===== src/rtl/call_stack_if.sv =====
// ---------------------------------------------------------------------------
// call_stack_if
// Push/pop interface between the CPU datapath (master) and the hardware
// return-address stack (slave).
//   push_signal / pop_signal : request strobes, sampled on the rising edge
//   push                     : address to store (current PC)
//   pop                      : combinational top-of-stack value
//   empty / full / count     : occupancy, decoded from the stack pointer
//   overflow / underflow     : sticky error flags, cleared only by reset
// ---------------------------------------------------------------------------
interface call_stack_if #(
    parameter int WIDTH = 10
);
    logic             push_signal;
    logic             pop_signal;
    logic [WIDTH-1:0] push;
    logic [WIDTH-1:0] pop;
    logic             empty;
    logic             full;
    logic [4:0]       count;
    logic             overflow;
    logic             underflow;

    modport master (
        output push_signal, pop_signal, push,
        input  pop, empty, full, count, overflow, underflow
    );

    modport slave (
        input  push_signal, pop_signal, push,
        output pop, empty, full, count, overflow, underflow
    );
endinterface


===== src/rtl/call_stack.sv =====
// ---------------------------------------------------------------------------
// call_stack
// Parameterised LIFO holding return addresses for the single-cycle CPU.
// Top-of-stack is read combinationally so a return can use it in the same
// cycle; pointer, storage and sticky error flags update on the rising edge.
//   i_clk   : system clock
//   i_reset : asynchronous, active-high reset (pointer and flags)
//   bus     : call_stack_if slave port (requests in, stack status out)
// ---------------------------------------------------------------------------
module call_stack #(
    parameter int WIDTH = 10,
    parameter int DEPTH = 8
) (
    input  logic        i_clk,
    input  logic        i_reset,
    call_stack_if.slave bus
);
    localparam int AW = (DEPTH > 1) ? $clog2(DEPTH) : 1;
    localparam logic [4:0] DEPTH_C = DEPTH[4:0];

    logic [WIDTH-1:0] r_mem [DEPTH];
    logic [4:0]       r_sp;
    logic             r_overflow;
    logic             r_underflow;

    logic             w_empty;
    logic             w_full;
    logic [4:0]       w_sp_m1;
    logic [WIDTH-1:0] w_top;
    logic             w_wr_en;
    logic [AW-1:0]    w_wr_idx;
    logic [4:0]       w_sp_nxt;
    logic             w_ovf_set;
    logic             w_unf_set;

    assign w_empty = (r_sp == 5'd0);
    assign w_full  = (r_sp == DEPTH_C);
    assign w_sp_m1 = r_sp - 5'd1;

    // Top-of-stack read; zero when empty so stale entries never leak out.
    always_comb begin
        w_top = '0;
        if (!w_empty) begin
            w_top = r_mem[w_sp_m1[AW-1:0]];
        end else begin
            w_top = '0;
        end
    end

    // Request decode: write strobe/index, next pointer and flag set terms.
    always_comb begin
        w_wr_en   = 1'b0;
        w_wr_idx  = r_sp[AW-1:0];
        w_sp_nxt  = r_sp;
        w_ovf_set = 1'b0;
        w_unf_set = 1'b0;
        case ({bus.push_signal, bus.pop_signal})
            2'b10: begin
                if (!w_full) begin
                    w_wr_en  = 1'b1;
                    w_wr_idx = r_sp[AW-1:0];
                    w_sp_nxt = r_sp + 5'd1;
                end else begin
                    w_ovf_set = 1'b1;
                end
            end
            2'b01: begin
                if (!w_empty) begin
                    w_sp_nxt = w_sp_m1;
                end else begin
                    w_unf_set = 1'b1;
                end
            end
            2'b11: begin
                // Replace-top; on an empty stack this degrades to a plain push
                // (an empty stack can never be full since DEPTH >= 2).
                if (!w_empty) begin
                    w_wr_en  = 1'b1;
                    w_wr_idx = w_sp_m1[AW-1:0];
                end else begin
                    w_wr_en  = 1'b1;
                    w_wr_idx = r_sp[AW-1:0];
                    w_sp_nxt = r_sp + 5'd1;
                end
            end
            default: begin
                w_wr_en  = 1'b0;
                w_sp_nxt = r_sp;
            end
        endcase
    end

    // Pointer and sticky flags; reset discards all entries immediately.
    always_ff @(posedge i_clk or posedge i_reset) begin
        if (i_reset) begin
            r_sp        <= 5'd0;
            r_overflow  <= 1'b0;
            r_underflow <= 1'b0;
        end else begin
            r_sp        <= w_sp_nxt;
            r_overflow  <= r_overflow  | w_ovf_set;
            r_underflow <= r_underflow | w_unf_set;
        end
    end

    // Entry storage; contents are unobservable while the pointer is zero,
    // so it carries no reset, but writes are suppressed while reset is high.
    always_ff @(posedge i_clk) begin
        if (w_wr_en && !i_reset) begin
            r_mem[w_wr_idx] <= bus.push;
        end
    end

    assign bus.pop       = w_top;
    assign bus.empty     = w_empty;
    assign bus.full      = w_full;
    assign bus.count     = r_sp;
    assign bus.overflow  = r_overflow;
    assign bus.underflow = r_underflow;

endmodule

===== src/flat_wrapper.sv =====
// flat-port wrapper written by rule: the top's interface ports become plain ports
module call_stack_flat 
#(
    parameter int WIDTH = 10,
    parameter int DEPTH = 8
)
  (i_clk, i_reset, bus_push_signal, bus_pop_signal, bus_push, bus_pop, bus_empty, bus_full, bus_count, bus_overflow, bus_underflow);
  call_stack_if #(.WIDTH(WIDTH)) bus_i ();
  input  logic i_clk;
  input  logic i_reset;
  input wire logic [$bits(bus_i.push_signal)-1:0] bus_push_signal;
  input wire logic [$bits(bus_i.pop_signal)-1:0] bus_pop_signal;
  input wire logic [$bits(bus_i.push)-1:0] bus_push;
  output wire logic [$bits(bus_i.pop)-1:0] bus_pop;
  output wire logic [$bits(bus_i.empty)-1:0] bus_empty;
  output wire logic [$bits(bus_i.full)-1:0] bus_full;
  output wire logic [$bits(bus_i.count)-1:0] bus_count;
  output wire logic [$bits(bus_i.overflow)-1:0] bus_overflow;
  output wire logic [$bits(bus_i.underflow)-1:0] bus_underflow;
  assign bus_i.push_signal = bus_push_signal;
  assign bus_i.pop_signal = bus_pop_signal;
  assign bus_i.push = bus_push;
  assign bus_pop = bus_i.pop;
  assign bus_empty = bus_i.empty;
  assign bus_full = bus_i.full;
  assign bus_count = bus_i.count;
  assign bus_overflow = bus_i.overflow;
  assign bus_underflow = bus_i.underflow;
  call_stack #(.WIDTH(WIDTH), .DEPTH(DEPTH)) u_core (.i_clk(i_clk), .i_reset(i_reset), .bus(bus_i));
endmodule

===== config.mk =====
export PLATFORM = ihp-sg13g2
export DESIGN_NAME = call_stack_flat
export DESIGN_NICKNAME = d
export VERILOG_FILES = /design/src/rtl/call_stack_if.sv /design/src/rtl/call_stack.sv /design/src/flat_wrapper.sv
export SDC_FILE = /design/constraint.sdc
export NUM_CORES = 1
export LEC_CHECK = 0
export ABC_CLOCK_PERIOD_IN_PS = 3840
export BUFFER_PORTS_ARGS = -buffer_cell sg13g2_buf_2
export CAP_MARGIN = 0
export CORE_ASPECT_RATIO = 1.4
export CORE_MARGIN = 24
export CORE_UTILIZATION = 64
export DETAILED_ROUTE_END_ITERATION = 12
export PLACE_DENSITY = 0.87
export SKIP_LAST_GASP = 1
export SLEW_MARGIN = 20
export SYNTH_ARGS = -nofsm -noshare
export SYNTH_HDL_FRONTEND = slang
export SYNTH_SLANG_ARGS = --single-unit

===== constraint.sdc =====
create_clock -name i_clk -period 3.84 [get_ports i_clk]
set_clock_uncertainty 0.15 [all_clocks]
set_input_delay 0.768 -clock i_clk [delete_from_list [all_inputs] [get_ports i_clk]]
set_output_delay 0.768 -clock i_clk [all_outputs]
set_load 0.02 [all_outputs]

==> results of run 1 <==
==> cell usage after synthesis <==
cell	n
dfrbpq_1	87
mux2_1	82
nor2b_1	17
mux4_1	15
nor2_1	15
a21oi_1	13
inv_1	12
o21ai_1	12
nand2_1	11
a22oi_1	10
buf_4	10
nand2b_1	6
buf_1	5
buf_2	4
a21o_1	3
nand3_1	3
nand3b_1	3
xor2_1	3
and2_1	2
nor3_2	2
or4_1	2
a21oi_2	1
buf_8	1
inv_4	1
nand4_1	1
nor3_1	1
nor4_1	1
or2_1	1
or3_1	1
tiehi	1
xnor2_1	1
==> area by class of cell <==
class	instances	area share
clock buffer	17	0.04395
sequential	87	0.4779
inverter	13	0.008545
tie	80	0.06511
timing repair buffer	55	0.05127
multi-input combinational	206	0.3477
clock inverter	9	0.005493
==> flip-flops by register name, indices dropped and copies added, names as in the netlist <==
name                  count
u_core.r_mem             80
u_core.bus.overflow       1
u_core.bus.count          5
u_core.bus.underflow      1
==> kinds of logic (layout without fill, tap and decap cells) <==
group | after synthesis | in the layout | share of synthesized area
AO/OA/AOI/OAI | 39 | 39 | 0.05046
other | 1 | 80 | 0.0009441
multiplexers | 97 | 97 | 0.2679
flip-flops | 87 | 87 | 0.5544
XOR/XNOR | 4 | 4 | 0.007553
AND/OR/NAND/NOR | 66 | 66 | 0.07742
buffers and inverters | 33 | 94 | 0.04130
==> routing by layer <==
metal   up-vias  GRT usage  wire length, µm
Metal1     1445          -                -
Metal2     1259     0.1937             7000
Metal3       48     0.1162             5542
Metal4        0   0.001307              336
Metal5        -          0                0
==> stage by stage <==
stage,worst slack (ps),power [W]
after floorplan,1809,0.002851
after global placement,1403,0.003131
after detailed placement,1355,0.003173
after CTS,1098,0.003732
after global routing,940.5,0.003903
final,1106,0.003711
==> how the worst max path moves through the flow <==
| stage | start | endpoint | depth (start not counted) |
|---|---|---|---|
| after floorplan | u_core.bus.count[2] | bus_pop[6] | 7 |
| after global placement | bus_pop_signal | u_core.r_mem[7][9] | 7 |
| after detailed placement | bus_pop_signal | u_core.r_mem[7][3] | 7 |
| after CTS | u_core.bus.count[2] | bus_pop[6] | 8 |
| after global routing | u_core.bus.count[2] | bus_pop[7] | 8 |
| final | u_core.bus.count[2] | bus_pop[6] | 8 |
==> power groups by stage <==
stage          logic, W  registers [W]  clock network, W
5_1_grt         0.00126        0.00204          0.000601
6_report        0.00116        0.00200          0.000550
3_3_place_gp    0.00113        0.00200                 0
2_1_floorplan  0.000888        0.00196                 0
3_5_place_dp    0.00116        0.00201                 0
4_1_cts         0.00117        0.00200          0.000559
==> results.yml, run 1 <==
worst_setup_path:
  path_buf_inv: 4
  r2r_start: "u_core.bus.count[0]"
  worstPathMaxFanout: 7
  crit_path_start_kind: "flop"
  path_class: "reg -> out"
  reg2reg_slack_ps: 1710
  cp-end-kind: "output port"
  rr_worst_depth: 8
  cpPeakStageDelay_ps: 280
  worstPathArrival_ps: 1820
  crit_top_cell: "buf_1"
  cp_top_family: "buffers and inverters"
  critPathRequiredTime_ps: 2920
  path_cells: "buf_1 > buf_1 > buf_1 > mux4_1 > nor2b_1 > a21oi_1 > nor2_1 > buf_2"
  r2r_end: "u_core.r_mem[7][3]"
  critPathSlowestCell: "dfrbpq_1"
grt:
  grt_max_degree: 17
  antenna_found_initial: 0
  overflow: 0
  grt_pass1_vias: 2986
  track_usage: 0.07549
  grt_pass1_wl_mm: 20.38
placed_design:
  gp_congestion: 0.5031
  dp_hpwl_mm: 9.444
  io_buffer_count: 32
  placed_cells: 441
  dpl-instance-area_mm2: 0.008477
routing:
  drtAntennaViolNets: 0
  drtPass1Iterations: 4
  via_per_inst: 5.893
  wire_per_inst_um: 27.58
  drt_iter0_markers: 151
  route.detailed.drc: 0
  detail_route.wirelength_mm: 12.88
  via_count: 2752
floorplan:
  dieHeight_um: 177.7
  die_area_mm2: 0.02499
  io_pins: 33
  tap_cells: 0
  rows: 33
  start_util: 0.6687
  chipWidth_um: 140.6
  core-area_mm2: 0.01150
sta:
  hold_slack_ps: 132.0
  fmax_mhz: 365.7
  post-route-period-util: 0.7121
  rsz0062_at_grt: "no"
  setup_viol: 0
  drv_fanout: 1
  fin_crit_ps: 2734
  setup_tns_ps: 0
  worst_pin_slew_ps: 390.6
  hold_violations: 0
  slew_headroom: 0.8442
  slew_viol_final: 0
cts:
  clk_pin_slew_worst_paths_ps: 30
  clock_latency_ps: 340
  h-tree-depth: 4
  cts_setup_buffers: 0
  cts_sinks: 87
  cts_tree: "done"
  cts_buffer_depth: 2
  cts_resized: 0
  ctsHoldBuffers: 0
  cts_buffers: 17
  root_buffer: "buf_4"
cells_and_area:
  layout_common_cells: "87 x dfrbpq_1, 82 x mux2_1, 80 x tiehi"
  mostFrequentLayoutCell: "dfrbpq_1"
  seq_area_mm2: 0.004262
  multi_input_area_mm2: 0.003101
  fin_nets: 474
  finish.utilization: 0.7757
  diodes: 0
  design_area_mm2: 0.008918
  finalNonFillerCells: 467
  drive_gt1_frac: 0.1135
  area_growth_pct: 16.00
  fillerInstances: 440
power:
  p_comb_frac: 0.312
  pwr-share-seq: 0.540
  p_clk_frac: 0.148
  power_switching_w: 0.0009167
  swShare: 0.2470
  power_density_mw_per_mm2: 416.2
  p_int_w: 0.002794
  p_leak_nw: 221.9
  ir_worst_vdd_mv: 4.117
worst_hold_path:
  holdPathStages: 1
  min_from: "u_core.bus.overflow"
  hold_end: "u_core.bus.overflow"
  hold_path_class: "reg -> reg"
synthesis:
  ys_types: 31
  synth_top_area_frac: 0.5544
  netlist_instances: 327
  avgSynthCellArea_um2: 23.51
  synth-seq-area-share: 0.5544
  yosys_warnings: 1
  synthesis.area_mm2: 0.007688
  yosys-top-cells-area: "dfrbpq_1 55%, mux2_1 19%, mux4_1 7.4%"
  ys_ff_latch: 87
  yosys.area.top_type: "dfrbpq_1"
outcome:
  outcome: "finished, violations left"
  violations: "max-fanout violations"
run:
  drv_cap: 0
Power figures use the tool's default switching activity.
==> inputs of run 2 (changes only) <==
Settings changed: ABC_CLOCK_PERIOD_IN_PS 3840 to 2500, CORE_UTILIZATION 64 to 53, PLACE_DENSITY 0.87 to 0.77.
Clock period 3.84 ns to 2.5 ns, I/O delays scaled along.
==> run 2 against run 1 <==
Setup slack worse by 870 ps. Clock power rose to 2.5 times the previous value. Non-clock buffer count up 2. Sequential share of layout area down 2.0 points. First-iteration DRC count down 5.3%. Core utilization down 12 points. Combinational power up 53%. Final cell count up 0.43%. The flow still finishes with violations (max-fanout violations). Cell area up 4.3%. Via count up 0.65%. Critical path depth down 1. Clock-buffer cell count unchanged. Largest cell class unchanged.
==> results.yml, run 2 (same netlist as run 1, synthesis figures left out) <==
floorplan:
  chipWidth_um: 149.8
  tap_cells: 0
  rows: 37
  die_area_mm2: 0.02853
  dieHeight_um: 190.5
  start_util: 0.5402
  core-area_mm2: 0.01423
  io_pins: 33
worst_setup_path:
  crit_top_cell: "buf_1"
  cpPeakStageDelay_ps: 290
  r2r_end: "u_core.r_mem[4][0]"
  cp-end-kind: "output port"
  critPathRequiredTime_ps: 1850
  worstPathMaxFanout: 8
  worstPathArrival_ps: 1620
  path_cells: "buf_1 > buf_1 > mux4_1 > nor2b_1 > a21oi_1 > nor2_1 > buf_2"
  rr_worst_depth: 7
  reg2reg_slack_ps: 550
  path_class: "reg -> out"
  r2r_start: "u_core.bus.count[1]"
  critPathSlowestCell: "dfrbpq_1"
  crit_path_start_kind: "flop"
sta:
  drv_fanout: 1
  setup_viol: 0
  hold_slack_ps: 130.8
  slew_headroom: 0.8571
  rsz0062_at_grt: "no"
  worst_pin_slew_ps: 358.3
  setup_tns_ps: 0
  fin_crit_ps: 2266
  fmax_mhz: 441.3
  hold_violations: 0
  post-route-period-util: 0.9065
  slew_viol_final: 0
cells_and_area:
  mostFrequentLayoutCell: "dfrbpq_1"
  diodes: 0
  largest-register: "u_core.r_mem"
  fillerInstances: 660
  fin_nets: 476
  largest_reg_flops: 80
  drive_gt1_frac: 0.1237
  layout_common_cells: "87 x dfrbpq_1, 82 x mux2_1, 80 x tiehi"
  finalNonFillerCells: 469
  area_growth_pct: 21.03
cts:
  h-tree-depth: 4
  cts_buffers: 17
  cts_buffer_depth: 2
  clock_latency_ps: 300
  cts_tree: "done"
  ctsHoldBuffers: 0
  cts_sinks: 87
  root_buffer: "buf_8"
  cts_resized: 0
  cts_setup_buffers: 0
  clk_pin_slew_worst_paths_ps: 30
power:
  pwr-share-seq: 0.491
  p_comb_frac: 0.285
  p_leak_nw: 374.9
  p_clk_frac: 0.224
  power_switching_w: 0.001482
  power_density_mw_per_mm2: 672.2
  ir_worst_vdd_mv: 6.513
  p_int_w: 0.004773
  swShare: 0.2369
routing:
  via_per_inst: 5.906
  wire_per_inst_um: 27.55
  via_count: 2770
  drt_iter0_markers: 143
  detail_route.wirelength_mm: 12.92
  drtAntennaViolNets: 0
  drtPass1Iterations: 4
  route.detailed.drc: 0
placed_design:
  gp_congestion: 0.4725
  dp_hpwl_mm: 9.622
  io_buffer_count: 32
  placed_cells: 443
grt:
  overflow: 0
  grt_max_degree: 17
  grt_pass1_vias: 3036
  antenna_found_initial: 0
  grt_pass1_wl_mm: 20.40
  track_usage: 0.06612
worst_hold_path:
  holdPathStages: 1
  hold_end: "u_core.bus.underflow"
  min_from: "u_core.bus.underflow"
  hold_path_class: "reg -> reg"
outcome:
  violations: "max-fanout violations"
  outcome: "finished, violations left"
run:
  drv_cap: 0
==> run 2: cell count changes in the layout (fill, tap and decap cells not counted), sizes merged <==
cell	change
buf	+2
==> run 2: power by group through the flow <==
stage	clock [W]	combinational (W)	sequential, W
3_5_place_dp	0	0.00179	0.00309
5_1_grt	0.00147	0.00194	0.00313
3_3_place_gp	0	0.00175	0.00307
2_1_floorplan	0	0.00136	0.00302
6_report	0.00140	0.00178	0.00307
4_1_cts	0.00142	0.00181	0.00308
==> run 2: layer usage <==
metal,wire length (µm),global-route usage,part of all wire,vias up
Metal4,382,0.001274,0.030,0
Metal2,7068,0.1702,0.55,1258
Metal1,-,-,-,1456
Metal3,5471,0.1004,0.42,56
Metal5,0,0,0,-
==> run 2: metrics by stage <==
stage | area (µm²) | total power [W] | utilization | worst slack [ps]
3_5_place_dp | 8506 | 0.004881 | 0.5977 | 446.1
5_1_grt | 9304 | 0.006549 | 0.6537 | 95.17
2_1_floorplan | 8261 | 0.004378 | - | 737.2
4_1_cts | 9304 | 0.006311 | 0.6537 | 213.6
3_3_place_gp | 8506 | 0.004828 | 0.5977 | 515.3
6_report | 9304 | 0.006255 | 0.6537 | 233.7
==> run 2: how the worst max path moves through the flow <==
stage / start / to / slack, ps / cells after the start
after floorplan: u_core.bus.count[2] / bus_pop[6] / 740 / 7
after global placement: bus_pop_signal / u_core.r_mem[6][0] / 520 / 7
after detailed placement: bus_pop_signal / u_core.r_mem[6][4] / 450 / 7
after CTS: u_core.bus.count[1] / bus_pop[2] / 210 / 6
after global routing: u_core.bus.count[1] / bus_pop[7] / 100 / 7
final: u_core.bus.count[1] / bus_pop[7] / 230 / 7
==> run 2: area by class of cell <==
class | count | area (µm²) | area share
inverters | 13 | 76.20 | 0.008190
multi-input cells | 206 | 3101 | 0.3333
clock inverters | 9 | 48.99 | 0.005265
clock buffers | 17 | 749.3 | 0.08054
flip-flops and latches | 87 | 4262 | 0.4581
repair buffers | 57 | 486.3 | 0.05226
tie cells | 80 | 580.6 | 0.06240
==> run 2: worst max-delay path, delay by kind of cell (launching register included) <==
| family | cells | cell delay [ps] |
|---|---|---|
| compound gates | 1 | 50 |
| buf+inv | 3 | 630 |
| flops | 1 | 290 |
| mux | 1 | 150 |
| simple gates | 2 | 200 |
==> inputs of run 3 (changes only) <==
Settings changed: CORE_ASPECT_RATIO 1.4 to default, CORE_UTILIZATION 53 to 55, CTS_BUF_LIST from default to sg13g2_buf_8, PLACE_DENSITY 0.77 to 0.8.
==> run 3 against run 2 <==
The flow still finishes with violations (max-fanout violations). Hold slack barely moved. Sequential power barely moved. Final cell count rose by 0.85%. Non-clock buffer count rose by 4. First-iteration DRC count fell by 20%. Global-route usage fell by 0.20 points. Clock power fell by 38%. Core utilization rose by 1.6 points. Clock-buffer cell count did not move. Combinational power barely moved. Sequential share of layout area rose by 1.7 points. Critical path type unchanged. Highest routed layer is now Metal5.
==> results.yml, run 3 (same netlist as run 1, synthesis figures left out) <==
outcome:
  outcome: "finished, violations left"
  violations: "max-fanout violations"
cells_and_area:
  mostFrequentLayoutCell: "dfrbpq_1"
  fillerInstances: 633
  largest_reg_flops: 80
  fin_nets: 480
  diodes: 0
  drive_gt1_frac: 0.1163
  layout_common_cells: "87 x dfrbpq_1, 82 x mux2_1, 80 x tiehi"
  area_growth_pct: 16.73
  largest-register: "u_core.r_mem"
routing:
  drt_iter0_markers: 114
  route.detailed.drc: 0
  drtAntennaViolNets: 0
  wl_metal4_um: 283
  via_per_inst: 5.810
  metal2_length_mm: 6.714
  wire_per_inst_um: 27.08
  detail_route.wirelength_mm: 12.81
  top_layer: "Metal5"
  via_count: 2748
  routed-wl-metal3_mm: 5.800
  drtPass1Iterations: 4
worst_setup_path:
  critPathRequiredTime_ps: 1850
  path_class: "reg -> out"
  worstPathMaxFanout: 6
  cp-end-kind: "output port"
  worstPathArrival_ps: 1540
  crit_path_start_kind: "flop"
sta:
  fmax_mhz: 456.4
  setup_ws_ps: 309.2
  slew_viol_final: 0
  worst_pin_slew_ps: 367.8
  hold_violations: 0
  rsz0062_at_grt: "no"
  post-route-period-util: 0.8763
  fin_crit_ps: 2191
  setup_viol: 0
  drv_fanout: 1
  setup_tns_ps: 0
  slew_headroom: 0.8533
grt:
  track_usage: 0.06416
  antenna_found_initial: 0
  grt_pass1_wl_mm: 20.25
  overflow: 0
  grt_max_degree: 17
  grt_pass1_vias: 2997
cts:
  ctsHoldBuffers: 0
  cts_buffer_depth: 2
  root_buffer: "buf_8"
  cts_tree: "done"
  cts_buffers: 17
  clock_latency_ps: 230
  clk_pin_slew_worst_paths_ps: 30
  cts_sinks: 87
  h-tree-depth: 4
  cts_resized: 0
  cts_setup_buffers: 0
floorplan:
  die_area_mm2: 0.02763
  chipWidth_um: 166.2
  rows: 30
  core-area_mm2: 0.01339
  io_pins: 33
  dieHeight_um: 166.2
  start_util: 0.5741
  tap_cells: 0
run:
  drv_cap: 0
power:
  power_density_mw_per_mm2: 637.2
  p_int_w: 0.004313
  pwr-share-seq: 0.536
  p_comb_frac: 0.312
  p_clk_frac: 0.151
  ir_worst_vdd_mv: 5.426
  p_leak_nw: 329.2
  swShare: 0.2457
  power_switching_w: 0.001405
placed_design:
  dp_slack_ps: 465.8
  dp_hpwl_mm: 9.668
  io_buffer_count: 32
  gp_congestion: 0.5017
worst_hold_path:
  hold_path_class: "reg -> reg"
## run 3: cell types whose count changed in the layout (fill, tap and decap cells not counted), sizes merged
cell  delta
buf      +4
## run 3: final timing paths
kind | cells after the start | to | start | slack [ps]
setup / recovery | 8 | bus_pop[9] | u_core.bus.count[1] | 310
hold / removal | 1 | u_core.bus.underflow | u_core.bus.underflow | 130
setup reg to reg | 8 | u_core.r_mem[1][5] | u_core.bus.count[1] | 570
hold reg to reg | 1 | u_core.bus.underflow | u_core.bus.underflow | 130
max in group asynchronous | 2 | u_core.bus.count[4] | i_reset | 1640
min in group asynchronous | 2 | u_core.bus.count[1] | i_reset | 530
## run 3: critical path, stage by stage, from the launching register on
cell and delay, ps:
dfrbpq_1 210, buf_1 150, nor3_2 170, nand3b_1 190
buf_1 170, buf_1 150, o21ai_1 80, nor2_1 80
buf_2 110
## run 3: final cells by class
cell class / instances / area [µm²] / share of cell area
clock buffer: 17 / 401.0 / 0.04468
clock inverter: 9 / 48.99 / 0.005459
inverter: 13 / 76.20 / 0.008492
multi-input combinational: 206 / 3101 / 0.3455
sequential: 87 / 4262 / 0.4749
tie: 80 / 580.6 / 0.06470
timing repair buffer: 61 / 504.4 / 0.05621
## run 3: per-layer routing
metal / vias to the layer above / GRT usage
Metal1: 1456 / -
Metal3: 56 / 0.1051
Metal2: 1234 / 0.1570
Metal5: - / 0
Metal4: 2 / 0
## run 3: per-stage QoR
stage | instances | hold WS (ps) | utilization | area, µm² | power, W
floorplan | 406 | 146.8 | - | 8261 | 0.004378
global placement | 447 | 123.4 | 0.6366 | 8524 | 0.004823
detailed placement | 447 | 127.2 | 0.6366 | 8524 | 0.004886
CTS | 473 | 134.9 | 0.6702 | 8974 | 0.005757
global route | 473 | 145.1 | 0.6702 | 8974 | 0.006003
finish | 473 | 130.9 | 0.6702 | 8974 | 0.005718
## run 3: power groups by stage
stage                     logic [W]  clock network, W  registers, W
final                       0.00179          0.000865       0.00307
after global routing        0.00195          0.000928       0.00313
after CTS                   0.00181          0.000877       0.00307
after detailed placement    0.00179                 0       0.00309
after global placement      0.00176                 0       0.00307
after floorplan             0.00136                 0       0.00302
